<file path="src/rtl/i2s_serial_sample_fifo.sv">
// ----------------------------------------------------------------------------
// i2s_serial_sample_fifo
//
// Purpose:
//   Deserialises a bit stream that the Raspberry Pi shifts in on its own clock
//   into WIDTH-bit samples. Completed samples go into a DEPTH-word circular
//   FIFO. The I2S output stage drains the FIFO one sample per `ready` strobe.
//   Samples are interleaved across CHANNELS, so sample n of the stream belongs
//   to channel n mod CHANNELS. A hysteresis watermark interrupt asks the Pi for
//   more data. Sticky flags report dropped words (overflow) and reads from an
//   empty FIFO (underrun).
//
// Ports:
//   clk           in   main clock; every register in this block runs on it
//   rst           in   synchronous, active-high reset
//   rpi_clk       in   shift clock from the Pi (asynchronous to clk)
//   serial        in   serial data from the Pi (asynchronous to clk)
//   ready         in   one-cycle strobe: present the next sample
//   rpi_interrupt out  request more data (set at <= LOW_WATER,
//                      cleared at >= HIGH_WATER)
//   data          out  current output sample (signed); zero after an underrun
//   channel       out  channel index of `data`
//   data_valid    out  one-cycle pulse when `data`/`channel` update
//   level         out  number of words stored (0..DEPTH)
//   overflow      out  sticky: a completed word was dropped because the FIFO
//                      was full
//   underrun      out  sticky: `ready` arrived while the FIFO was empty
// ----------------------------------------------------------------------------
module i2s_serial_sample_fifo #(
    parameter int WIDTH      = 16,
    parameter int DEPTH      = 64,
    parameter int CHANNELS   = 2,
    parameter int MSB_FIRST  = 0,
    parameter int LOW_WATER  = 16,
    parameter int HIGH_WATER = 48,
    localparam int CH_W      = (CHANNELS > 1) ? $clog2(CHANNELS) : 1,
    localparam int LVL_W     = $clog2(DEPTH) + 1
) (
    input  logic                    clk,
    input  logic                    rst,
    input  logic                    rpi_clk,
    input  logic                    serial,
    input  logic                    ready,
    output logic                    rpi_interrupt,
    output logic signed [WIDTH-1:0] data,
    output logic [CH_W-1:0]         channel,
    output logic                    data_valid,
    output logic [LVL_W-1:0]        level,
    output logic                    overflow,
    output logic                    underrun
);

    localparam int PTR_W = $clog2(DEPTH);
    localparam int BIT_W = $clog2(WIDTH);

    localparam logic [LVL_W-1:0] FULL_LVL = LVL_W'(DEPTH);
    localparam logic [LVL_W-1:0] LOW_LVL  = LVL_W'(LOW_WATER);
    localparam logic [LVL_W-1:0] HIGH_LVL = LVL_W'(HIGH_WATER);
    localparam logic [BIT_W-1:0] LAST_BIT = BIT_W'(WIDTH - 1);
    localparam logic [CH_W-1:0]  LAST_CH  = CH_W'(CHANNELS - 1);

    // ------------------------------------------------------------------
    // Input synchronisers and rising-edge detection.
    // ------------------------------------------------------------------
    logic rpi_clk_s1;
    logic rpi_clk_s2;
    logic rpi_clk_prev;
    logic serial_s1;
    logic serial_s2;
    logic capture;

    // `serial` goes through the same two stages as `rpi_clk`. The data bit
    // therefore lines up with the synchronised edge that captures it.
    // NOTE: sequential state uses non-blocking assignments. Every flop then
    // samples its pre-edge value, and the synchroniser chain stays two
    // stages deep regardless of statement order.
    always_ff @(posedge clk) begin
        if (rst) begin
            rpi_clk_s1   <= 1'b0;
            rpi_clk_s2   <= 1'b0;
            rpi_clk_prev <= 1'b0;
            serial_s1    <= 1'b0;
            serial_s2    <= 1'b0;
        end else begin
            rpi_clk_s1   <= rpi_clk;
            rpi_clk_s2   <= rpi_clk_s1;
            rpi_clk_prev <= rpi_clk_s2;
            serial_s1    <= serial;
            serial_s2    <= serial_s1;
        end
    end

    assign capture = rpi_clk_s2 && !rpi_clk_prev;

    // ------------------------------------------------------------------
    // Shift register and bit counter.
    // ------------------------------------------------------------------
    logic [WIDTH-1:0] shift_reg;
    logic [BIT_W-1:0] bit_cnt;
    logic [BIT_W-1:0] bit_idx;
    logic [WIDTH-1:0] word_next;
    logic             word_done;

    // The word is assembled in place rather than by shifting. Each bit goes
    // straight to its final index, so both bit orders share one datapath.
    // NOTE: every signal driven here gets a default first. No path can
    // leave a value unassigned, so no latch is inferred.
    always_comb begin
        bit_idx   = (MSB_FIRST != 0) ? (LAST_BIT - bit_cnt) : bit_cnt;
        word_next = shift_reg;
        word_next[bit_idx] = serial_s2;
    end

    // The last bit completes the word in the same cycle it is captured. The
    // push uses word_next and does not wait for shift_reg.
    assign word_done = capture && (bit_cnt == LAST_BIT);

    always_ff @(posedge clk) begin
        if (rst) begin
            // Clearing here also throws away any partially received word.
            bit_cnt   <= '0;
            shift_reg <= '0;
        end else if (capture) begin
            if (bit_cnt == LAST_BIT) begin
                bit_cnt   <= '0;
                shift_reg <= '0;
            end else begin
                bit_cnt   <= bit_cnt + 1'b1;
                shift_reg <= word_next;
            end
        end
    end

    // ------------------------------------------------------------------
    // FIFO storage and control.
    // ------------------------------------------------------------------
    logic [WIDTH-1:0] mem [DEPTH];
    logic [PTR_W-1:0] wr_ptr;
    logic [PTR_W-1:0] rd_ptr;
    logic [CH_W-1:0]  rd_channel;   // channel of the next sample to present
    logic             pop;
    logic             push_ok;
    logic [LVL_W-1:0] level_next;
    logic             intr_next;

    assign pop = ready && (level != '0);

    // A full FIFO still accepts a word when a pop frees a slot in the same
    // cycle. When the FIFO is empty, `pop` is low, so a simultaneous push and
    // ready counts as an underrun and the pushed word is kept.
    assign push_ok = word_done && ((level != FULL_LVL) || pop);

    always_comb begin
        level_next = level;
        unique case ({push_ok, pop})
            2'b10:   level_next = level + 1'b1;
            2'b01:   level_next = level - 1'b1;
            default: level_next = level;
        endcase

        // The interrupt is registered from the next level. It therefore
        // changes on the same edge on which `level` crosses a threshold.
        intr_next = rpi_interrupt;
        if (level_next <= LOW_LVL) begin
            intr_next = 1'b1;
        end else if (level_next >= HIGH_LVL) begin
            intr_next = 1'b0;
        end
    end

    // NOTE: the storage array has no reset. Its contents are never visible
    // until a push has written them, and leaving out the reset lets the
    // array map onto RAM.
    always_ff @(posedge clk) begin
        if (!rst && push_ok) begin
            mem[wr_ptr] <= word_next;
        end
    end

    always_ff @(posedge clk) begin
        if (rst) begin
            wr_ptr        <= '0;
            rd_ptr        <= '0;
            rd_channel    <= '0;
            level         <= '0;
            channel       <= '0;
            data          <= '0;
            data_valid    <= 1'b0;
            overflow      <= 1'b0;
            underrun      <= 1'b0;
            rpi_interrupt <= 1'b1;
        end else begin
            data_valid    <= ready;
            level         <= level_next;
            rpi_interrupt <= intr_next;

            if (ready) begin
                // The channel advances on every strobe, including an
                // underrun, so the frame stays aligned.
                channel    <= rd_channel;
                rd_channel <= (rd_channel == LAST_CH) ? '0 : rd_channel + 1'b1;
                if (pop) begin
                    data   <= mem[rd_ptr];
                    rd_ptr <= rd_ptr + 1'b1;
                end else begin
                    data     <= '0;
                    underrun <= 1'b1;
                end
            end

            // DEPTH is a power of two, so the natural pointer wrap is the
            // modulo-DEPTH increment.
            if (push_ok) begin
                wr_ptr <= wr_ptr + 1'b1;
            end else if (word_done) begin
                overflow <= 1'b1;
            end
        end
    end

endmodule

</file>
<file path="config.mk">
export PLATFORM = asap7
export DESIGN_NAME = i2s_serial_sample_fifo
export DESIGN_NICKNAME = d
export VERILOG_FILES = /design/src/rtl/i2s_serial_sample_fifo.sv
export SDC_FILE = /design/constraint.sdc
export NUM_CORES = 1
export LEC_CHECK = 0
export BUFFER_PORTS_ARGS = -buffer_cell BUFx2_ASAP7_75t_R
export CORE_AREA = 1 1 33.3 39.9
export CORNER = BC
export CTS_CLUSTER_DIAMETER = 40
export DETAILED_ROUTE_END_ITERATION = 16
export DIE_AREA = 0 0 34.3 40.9
export PLACE_DENSITY = 0.79
export SLEW_MARGIN = 20
export SYNTH_ARGS = -nofsm -noshare
export SYNTH_HDL_FRONTEND = slang
export SYNTH_SLANG_ARGS = --single-unit
</file>
<file path="constraint.sdc">
# times in ps, capacitances in fF
create_clock -name clk -period 440 [get_ports clk]
set_input_delay 66 -clock clk [delete_from_list [all_inputs] [get_ports clk]]
set_output_delay 66 -clock clk [all_outputs]
set_load 5 [all_outputs]
</file>
==> results of run 1 <==
==> cell type report <==
| cell class | count | area, µm² |
|---|---|---|
| sequential | 1096 | 320 |
| multi-input combinational | 3817 | 364 |
| inverter | 570 | 25.0 |
| fill | 6429 | 486 |
| tap | 358 | 10.4 |
| timing repair buffer | 160 | 16.1 |
| clock buffer | 85 | 22.7 |
| clock inverter | 9 | 0.962 |
==> per-stage QoR <==
stage	util, %	power (mW)	std cells	setup slack, ps	hold WS [ps]
after floorplan	-	6.38	6054	124	32.8
after CTS	61.0	9.34	6095	76.1	1.22
after detailed placement	59.0	6.68	5998	77.4	33.3
after global routing	61.0	9.56	6095	57.5	2.35
after global placement	59.0	6.67	5998	80.8	33.9
final	61.0	9.40	6095	64.7	7.20
==> worst max-delay path: cells and delay by family (launching register included) <==
kind,cells,cell delay [ps]
buffers and inverters,1,31
AO/OA/AOI/OAI,1,18
flip-flops,1,73
AND/OR/NAND/NOR,6,223
==> worst max-delay path by stage <==
stage                    endpoint  slack, ps  cells after the start
floorplan           rpi_interrupt        124                     11
global placement       mem[29][4]         81                      8
detailed placement    mem[29][14]         77                      8
CTS                   mem[21][10]         76                      8
global route           mem[21][4]         58                      8
finish                 mem[21][4]         65                      8
==> routing by layer <==
metal | global-route usage, % | share of wire [%] | vias up
M1 | - | - | 19168
M2 | 31.8 | 34 | 28433
M3 | 31.3 | 52 | 3334
M4 | 2.66 | 12 | 271
M5 | 2.16 | 2.3 | 8
M6 | 0.00438 | 0.035 | 2
M7 | 0.0831 | 0.064 | -
==> power by group <==
group / internal, mW / leakage (nW) / switching (mW)
sequential: 3.83 / 158 / 0.0996
combinational: 1.44 / 319 / 1.24
clock: 1.46 / 22.9 / 1.32
==> cells in the mapped netlist (all sizes together) (17+ instances only) <==
cell,number
AND3,90
OA211,508
AND4,20
BUF,571
OR3,259
OAI21,17
AO32,31
NAND2,944
DFFHQN,1096
OA21,433
INV,570
AO21,692
OA33,20
AND2,41
OR2,57
NOR2,636
==> kinds of logic after synthesis <==
| family | Yosys count | share of synthesized area [%] |
|---|---|---|
| compound gates | 1739 | 23.7 |
| xor+xnor | 10 | 0.212 |
| fa+ha+maj | 1 | 0.0270 |
| buf+inv | 1141 | 9.55 |
| flops | 1096 | 42.3 |
| simple gates | 2067 | 24.2 |
==> results by group, run 1 <==
Drt
  • Residual DRC: 0
  • Drt total wl: about 17 mm
  • Drt via density: about 8.4
  • DRT iter0 DRCs: between 1000 and 1500
  • Wire length on M4: about 2.1 mm
  • WL M3: approximately 8.8 mm
  • Routed length on M2: ~5.8 mm
  • Routed len/inst: roughly 2.8 µm
  • DRT Pass-1 Iters: 5
  • Routed Antenna Nets: 0
  • Via Count: around 51000

Timing
  • Tcrit/Tclk final: a little under nine tenths
  • Final hold violations: 0
  • Worst Skew: about 13 ps
  • Final setup violation count: 0
  • RSZ-0062 raised after global routing: false
  • Fin crit period: ~380 ps
  • Worst Tran Pin Value: ~270 ps
  • Slew headroom: between 10% and 20%
  • Fin Setup TNS: 0 ps
  • Peak Freq: approximately 2700 MHz
  • Max-slew violations: 0

Critical path
  • Worst Path Class, Setup: reg -> reg
  • CP max stage delay: 73 ps
  • Crit path from: bit_cnt[2]
  • R2R Path End: mem[21][4]
  • Reg-to-Reg Start: bit_cnt[2]
  • Peak fanout along the critical path: 32
  • Critical Path End Type: flip-flop
  • Reg2Reg Depth: 8
  • R2R setup slack: roughly 65 ps
  • Crit path DAT: approximately 450 ps
  • WP data required: between 500 and 600 ps
  • Crit path cell chain: OR2x2, OR4x1, OR3x1, OR4x1, BUFx3, NOR2x2, NOR2x1, AO21x1
  • Crit-path most repeated cell: OR4x1
  • Critical Path Start Type: flip-flop
  • Slowest-stage cell, CP: DFFHQNx1

Cells and area
  • Share of cells above drive strength 1: between 20% and 30%
  • Max reg flops: 1024
  • Final net count: between 5000 and 6000
  • Area grow syn2layout: 0.407%
  • Commonest non-fill, non-tap cell in the layout: DFFHQNx1
  • Antenna cells: 0
  • Commonest cells after routing, fill and taps aside: DFFHQNx1 (1093), NAND2x1 (943), NOR2x1 (626)
  • Final Cell Area: 759 µm²

Global routing
  • First-pass GRT wire length: 25.0 mm
  • Vias in the first global route: ~44000
  • Largest net degree at the start of global routing: around 120
  • Remaining Overflow, GRT: 0
  • GRT Overall Usage: between 10% and 20%

Synth
  • Sequential area share after synthesis: between 40 and 50%
  • Mapped Avg Cell Area: 0.125 µm²
  • Yosys warns: 1
  • Flops & latches, synth: around 1100
  • Yosys top cell area share: a little over two fifths
  • Yosys top cell by area: DFFHQNx1
  • Synth Flop Type: DFFHQNx1
  • Netlist cell types: roughly 40
  • Syn_nets: between 6000 and 7000
  • Synth area leaders: DFFHQNx1 (42%), NAND2x1 (11%), OA211x2 (7.8%), NOR2x1 (7.2%), AO21x1 (7.1%)
  • Async SR Flop Fraction: 0%
  • Mapped cell area: 756 µm²
  • Cells after synthesis: between 6000 and 7000

Place
  • DPL Wire Length: around 10 mm
  • Final GP Congestion: 0.609
  • IO Port Bufs: 32
  • DP Area: around 730 µm²

CTS
  • CTS tree: built
  • Post-CTS setup buffers: 0
  • CTS resizes: 0
  • Root Buffer: BUFx8
  • CTS Hold Bufs: 3
  • TritonCTS Buffers: 52
  • CTS clk-pin slew, worst paths: approximately 16 ps
  • Clock Path Buffers: 3
  • Clk sinks: 1096
  • Worst-Skew Late Latency: a little under 90 ps
  • H-tree Lvls: 2

Floorplanning
  • Placeable core area: ~0.0012 mm²
  • Row cnt: between 100 and 150
  • Initial Utilization: 60.7%
  • Die width: 34.3 µm
  • Die height: between 40 and 50 µm
  • Top Ports: 33
  • DIE AREA: 0.00140 mm²

Min path
  • Hold path endpoint: rpi_clk_s1
  • Classification of the worst-slack hold path: in -> reg
  • Hold path startpoint: rpi_clk
  • Hold Crit Depth: 3

Flow run
  • MaxCap Viol Count: 0

Power and ir drop
  • Power density cells: 12400 mW/mm²
  • Maximum vdd drop: between 0.006 and 0.007 V
  • Leak: approximately 500 nW

Status
  • Status: finished, final reports clean
No activity file was read; power rests on OpenSTA's default activity.
==> run 2: changes to the inputs <==
--- a/config.mk
+++ b/config.mk
@@ -5,12 +5,14 @@
 export SDC_FILE = /design/constraint.sdc
 export NUM_CORES = 1
 export LEC_CHECK = 0
+export ABC_AREA = 1
 export BUFFER_PORTS_ARGS = -buffer_cell BUFx2_ASAP7_75t_R
-export CORE_AREA = 1 1 33.3 39.9
+export CORE_AREA = 1 1 32.8 39.3
 export CORNER = BC
+export CTS_BUF_LIST = BUFx16f_ASAP7_75t_R
 export CTS_CLUSTER_DIAMETER = 40
 export DETAILED_ROUTE_END_ITERATION = 16
-export DIE_AREA = 0 0 34.3 40.9
+export DIE_AREA = 0 0 33.8 40.3
 export PLACE_DENSITY = 0.79
 export SLEW_MARGIN = 20
 export SYNTH_ARGS = -nofsm -noshare
==> results by group, run 2 <==
Status
  • Status: finished, final reports clean

Critical path
  • Critical Path End Type: flip-flop
  • Crit path cell chain: BUFx24, BUFx16f, AO21x1, AO21x1, NAND2x1, OA211x2, OAI21x1, AOI21x1, OAI21x1, AOI21x1
  • Peak fanout along the critical path: just over 100
  • Slowest-stage cell, CP: DFFHQNx3
  • WP data required: 494 ps
  • CP max stage delay: ~67 ps
  • Reg2Reg Depth: 10
  • Crit path DAT: about 460 ps
  • Critical Path End: data[2]
  • R2R Path End: data[2]
  • R2R setup slack: about 35 ps
  • Critical Path Start Type: flip-flop
  • Worst Path Class, Setup: reg -> reg

Synth
  • Synth area leaders: DFFHQNx1 (44%), AO21x1 (23%), NOR2x1 (11%), BUFx2 (4.5%), OA21x2 (3.9%)
  • Mapped Avg Cell Area: 0.127 µm²
  • Netlist cell types: 34
  • Yosys top cell by area: DFFHQNx1
  • Most numerous cell in the Yosys netlist: AO21x1
  • Flops & latches, synth: 1096
  • Synth Flop Type: DFFHQNx1
  • Yosys top cell area share: between 40% and 50%
  • Cells after synthesis: 5765
  • Async SR Flop Fraction: 0%
  • Yosys warns: 1
  • Mapped cell area: 732 µm²
  • Synth top cells by count: AO21x1 (1914), DFFHQNx1 (1096), NOR2x1 (956)
  • Sequential area share after synthesis: between 40% and 50%
  • Syn_nets: 5771

Timing
  • Fin crit period: around 400 ps
  • Final setup violation count: 0
  • Peak Freq: between 2000 and 2500 MHz
  • Worst Tran Pin Value: between 200 and 300 ps
  • Slew headroom: under 10%
  • Tcrit/Tclk final: between 90% and 100%
  • RSZ-0062 raised after global routing: false
  • Fin Setup TNS: 0 ps
  • Max-slew violations: 0
  • Final hold violations: 0
  • Worst Skew: approximately 10 ps

Floorplanning
  • Initial Utilization: around 60%
  • Die width: 33.8 µm
  • Placeable core area: 0.00121 mm²
  • Die height: approximately 40 µm
  • Row cnt: ~140
  • DIE AREA: between 0.001 and 0.0015 mm²
  • Top Ports: 33

Drt
  • Via Count: around 49000
  • Residual DRC: 0
  • Drt via density: roughly 8.4
  • Routed length on M2: 5.88 mm
  • Drt total wl: around 17 mm
  • DRT iter0 DRCs: about 1300
  • Wire length on M4: between 1.5 and 2 mm
  • Routed Antenna Nets: 0
  • WL M3: 8.57 mm
  • Routed len/inst: ~2.9 µm
  • DRT Pass-1 Iters: 4

Global routing
  • GRT Overall Usage: around 14%
  • First-pass GRT wire length: 24.8 mm
  • Remaining Overflow, GRT: 0
  • Largest net degree at the start of global routing: 177
  • Vias in the first global route: 43241

CTS
  • CTS clk-pin slew, worst paths: about 14 ps
  • Root Buffer: BUFx16f
  • H-tree Lvls: 2
  • TritonCTS Buffers: 53
  • Clock Path Buffers: 3
  • Post-CTS setup buffers: 0
  • Worst-Skew Late Latency: 72 ps
  • CTS tree: built
  • Clk sinks: around 1100

Cells and area
  • Commonest non-fill, non-tap cell in the layout: AO21x1
  • Share of cells above drive strength 1: 13.0%
  • Antenna cells: 0
  • Commonest cells after routing, fill and taps aside: AO21x1 (1913), DFFHQNx1 (1092), NOR2x1 (956)
  • Max reg flops: 1024
  • Area grow syn2layout: 0.797%
  • Final net count: 5446

Place
  • DPL Wire Length: approximately 10 mm
  • Final GP Congestion: around 0.59
  • IO Port Bufs: 32

Min path
  • Classification of the worst-slack hold path: in -> reg

Power and ir drop
  • Maximum vdd drop: 0.00818 V
  • Total power draw: ~8.8 mW
  • Leak: just under 500 nW
  • Power density cells: 12000 mW/mm²

Flow run
  • MaxCap Viol Count: 0
[run 2: cell types whose count changed after synthesis, sizes merged, moves of 258 or more]
cell and change:
AO21 +1222, NAND2 -715, OA211 -454, INV -359
NOR2 +323, OR3 -258
[run 2: how the worst min path moves through the flow]
stage	from	end	cells after the start
after floorplan	rpi_clk_s1	rpi_clk_s2	1
after global placement	rd_channel	channel	1
after detailed placement	serial_s1	serial_s2	1
after CTS	rpi_clk	rpi_clk_s1	3
after global routing	rpi_clk	rpi_clk_s1	3
final	ready	channel	3
[run 2: through the flow]
step | cells | hold slack [ps] | utilization [%] | area [µm²] | worst slack (ps)
2_1_floorplan | 5765 | 32.8 | - | 732 | 138
3_3_place_gp | 5734 | 37.2 | 59.3 | 717 | 78.0
3_5_place_dp | 5734 | 37.5 | 59.3 | 717 | 80.2
4_1_cts | 5834 | 7.21 | 61.0 | 738 | 93.7
5_1_grt | 5835 | 12.1 | 61.0 | 738 | 15.2
6_report | 5835 | 18.5 | 61.0 | 738 | 35.3
[run 2: final cells by class]
cell class,count,area (µm²)
Multi-Input combinational cell,3913,362
Sequential cell,1096,320
Timing Repair Buffer,165,16.4
Clock inverter,43,3.16
Tap cell,353,10.3
Inverter,211,9.42
Clock buffer,54,17.3
Fill cell,6142,471
[run 2: kinds of logic (layout without fill, tap and decap cells)]
kind of cell	after synthesis	count (layout)	synth area share (%)
XOR/XNOR	8	8	0.177
flip-flops	1096	1096	43.7
adder cells (fa/ha/maj)	1	1	0.0279
buffers and inverters	756	473	6.95
AO/OA/AOI/OAI	2570	2570	32.8
AND/OR/NAND/NOR	1334	1334	16.4
[run 2: routing by layer]
metal,share of wire (%),GRT usage [%]
M7,0,0
M3,51,31.4
M5,1.5,1.64
M4,12,2.62
M6,0.060,0
M2,35,33.5
[run 2: report_power, final]
part | total [mW] | switching [mW] | internal (mW)
Clock | 2.50 | 1.34 | 1.16
Sequential | 3.84 | 0.0365 | 3.81
Combinational | 2.50 | 1.37 | 1.13
[run 2: critical path: cells and delay by family (launching register included)]
family	cells	cell delay, ps
AO/OA/AOI/OAI	7	140
AND/OR/NAND/NOR	1	13
buffers and inverters	2	64
flip-flops	1	67
[run 2: what timing repair did]
item / CTS / global route
hold endpoints to repair: 3 / 0
gates resized for setup: 0 / 0
hold buffers: 3 / 0
==> run 3: changes to the inputs <==
--- a/config.mk
+++ b/config.mk
@@ -9,7 +9,6 @@
 export BUFFER_PORTS_ARGS = -buffer_cell BUFx2_ASAP7_75t_R
 export CORE_AREA = 1 1 32.8 39.3
 export CORNER = BC
-export CTS_BUF_LIST = BUFx16f_ASAP7_75t_R
 export CTS_CLUSTER_DIAMETER = 40
 export DETAILED_ROUTE_END_ITERATION = 16
 export DIE_AREA = 0 0 33.8 40.3
==> constraint.sdc (replaced) <==
# times in ps, capacitances in fF
create_clock -name clk -period 480 [get_ports clk]
set_input_delay 72 -clock clk [delete_from_list [all_inputs] [get_ports clk]]
set_output_delay 72 -clock clk [all_outputs]
set_load 5 [all_outputs]
==> results by group, run 3 (synthesis gave the netlist of run 2 again) <==
Timing
  • RSZ-0062 raised after global routing: false
  • Final setup violation count: 0
  • Final hold violations: 0
  • Fin Setup TNS: 0 ps
  • Tcrit/Tclk final: a little over four fifths
  • Worst Tran Pin Value: between 200 and 300 ps
  • Max-slew violations: 0
  • Worst Skew: about 12 ps
  • Peak Freq: around 2500 MHz
  • Hold_ws: 8.64 ps
  • Slew headroom: 16.3%
  • Fin crit period: a little over 400 ps

Drt
  • Residual DRC: 0
  • DRT Pass-1 Iters: 5
  • Drt total wl: 16.5 mm
  • DRT iter0 DRCs: roughly 1300
  • Routed Antenna Nets: 0
  • Via Count: around 50000
  • Routed len/inst: roughly 2.8 µm
  • Drt via density: 8.45

CTS
  • CTS tree: built
  • Worst-Skew Late Latency: between 80 and 90 ps
  • CTS Hold Bufs: 3
  • Post-CTS setup buffers: 0
  • H-tree Lvls: 2
  • Clk sinks: approximately 1100
  • Clock Path Buffers: 3
  • Root Buffer: BUFx8
  • TritonCTS Buffers: 53
  • CTS clk-pin slew, worst paths: around 15 ps
  • CTS resizes: 0

Critical path
  • Peak fanout along the critical path: 32
  • Critical Path End Type: flip-flop
  • Critical Path Start Type: flip-flop
  • WP data required: around 550 ps
  • Worst Path Class, Setup: reg -> reg
  • Crit path DAT: about 480 ps

Global routing
  • GRT Overall Usage: 14.1%
  • Vias in the first global route: 43303
  • First-pass GRT wire length: 24.6 mm
  • Largest net degree at the start of global routing: approximately 130
  • Remaining Overflow, GRT: 0

Floorplanning
  • Die height: 40.3 µm
  • DIE AREA: roughly 0.0014 mm²
  • Top Ports: 33
  • Placeable core area: around 0.0012 mm²
  • Die width: roughly 34 µm
  • Row cnt: 141
  • Initial Utilization: approximately three fifths

Power and ir drop
  • Maximum vdd drop: 0.00542 V
  • Comb pwr share: a little over a quarter
  • Sw Ratio: a little under a third
  • Power density cells: around 11000 mW/mm²
  • Switching power: ~2.5 mW
  • Clock network fraction of total power: between 30 and 40%
  • Total power draw: approximately 8.4 mW
  • Int Power: 5.87 mW
  • Sequential share of power: around 42%
  • Leak: ~490 nW

Place
  • DPL Wire Length: a little under 10 mm
  • Final GP Congestion: 0.582
  • IO Port Bufs: 32

Status
  • Status: finished, final reports clean

Cells and area
  • Commonest cells after routing, fill and taps aside: AO21x1 (1913), DFFHQNx1 (1092), NOR2x1 (956)
  • Commonest non-fill, non-tap cell in the layout: AO21x1
  • Final net count: between 5000 and 6000
  • Max reg flops: a little over 1000
  • Share of cells above drive strength 1: between 10% and 20%
  • Antenna cells: 0
  • Area grow syn2layout: 1.02%

Flow run
  • MaxCap Viol Count: 0

Min path
  • Classification of the worst-slack hold path: in -> reg
-- run 3: metrics by stage --
stage	util, %	setup WS (ps)	cells	area [µm²]
after floorplan	-	172	5765	732
after global placement	59.1	70.0	5708	714
after detailed placement	59.1	64.9	5708	714
after CTS	61.2	88.4	5811	740
after global routing	61.2	64.3	5811	740
final	61.2	74.8	5811	740
-- run 3: per-layer routing --
layer | vias to the layer above | wire (µm) | track usage (%) | share of wire (%)
M3 | 3212 | 8460 | 30.9 | 51
M6 | 0 | 17 | 0 | 0.10
M5 | 10 | 307 | 1.90 | 1.9
M1 | 18601 | - | - | -
M2 | 27056 | 5890 | 33.8 | 36
M4 | 207 | 1840 | 1.69 | 11
M7 | - | 0 | 0 | 0
-- run 3: cell type report --
type	count	area, µm²
multi-input combinational	3913	362
clock inverter	16	1.90
sequential	1096	320
timing repair buffer	138	13.6
fill	6110	469
tap	353	10.3
inverter	211	9.42
clock buffer	84	23.0
-- run 3: critical path: stages (launching register included) --
cell      delay, ps
DFFHQNx1         48
NOR2x1           34
NAND2x2          23
NOR2x2           12
NAND2x2          24
NOR2x2           34
AND3x1           67
NAND2x2          86
OA21x2           32
-- run 3: final timing paths --
check	slack, ps	depth (start not counted)	from	end
hold / removal	9	3	ready	channel
setup / recovery	75	8	bit_cnt[1]	mem[24][8]
hold reg to reg	34	1	rpi_clk_s1	rpi_clk_s2
setup reg to reg	75	8	bit_cnt[1]	mem[24][8]
-- run 3: power groups by stage --
stage | registers, mW | logic (mW) | clock network (mW)
after floorplan | 3.63 | 1.99 | 0
after global placement | 3.66 | 2.20 | 0
after detailed placement | 3.66 | 2.21 | 0
after CTS | 3.54 | 2.21 | 2.62
after global routing | 3.53 | 2.31 | 2.70
final | 3.53 | 2.24 | 2.62
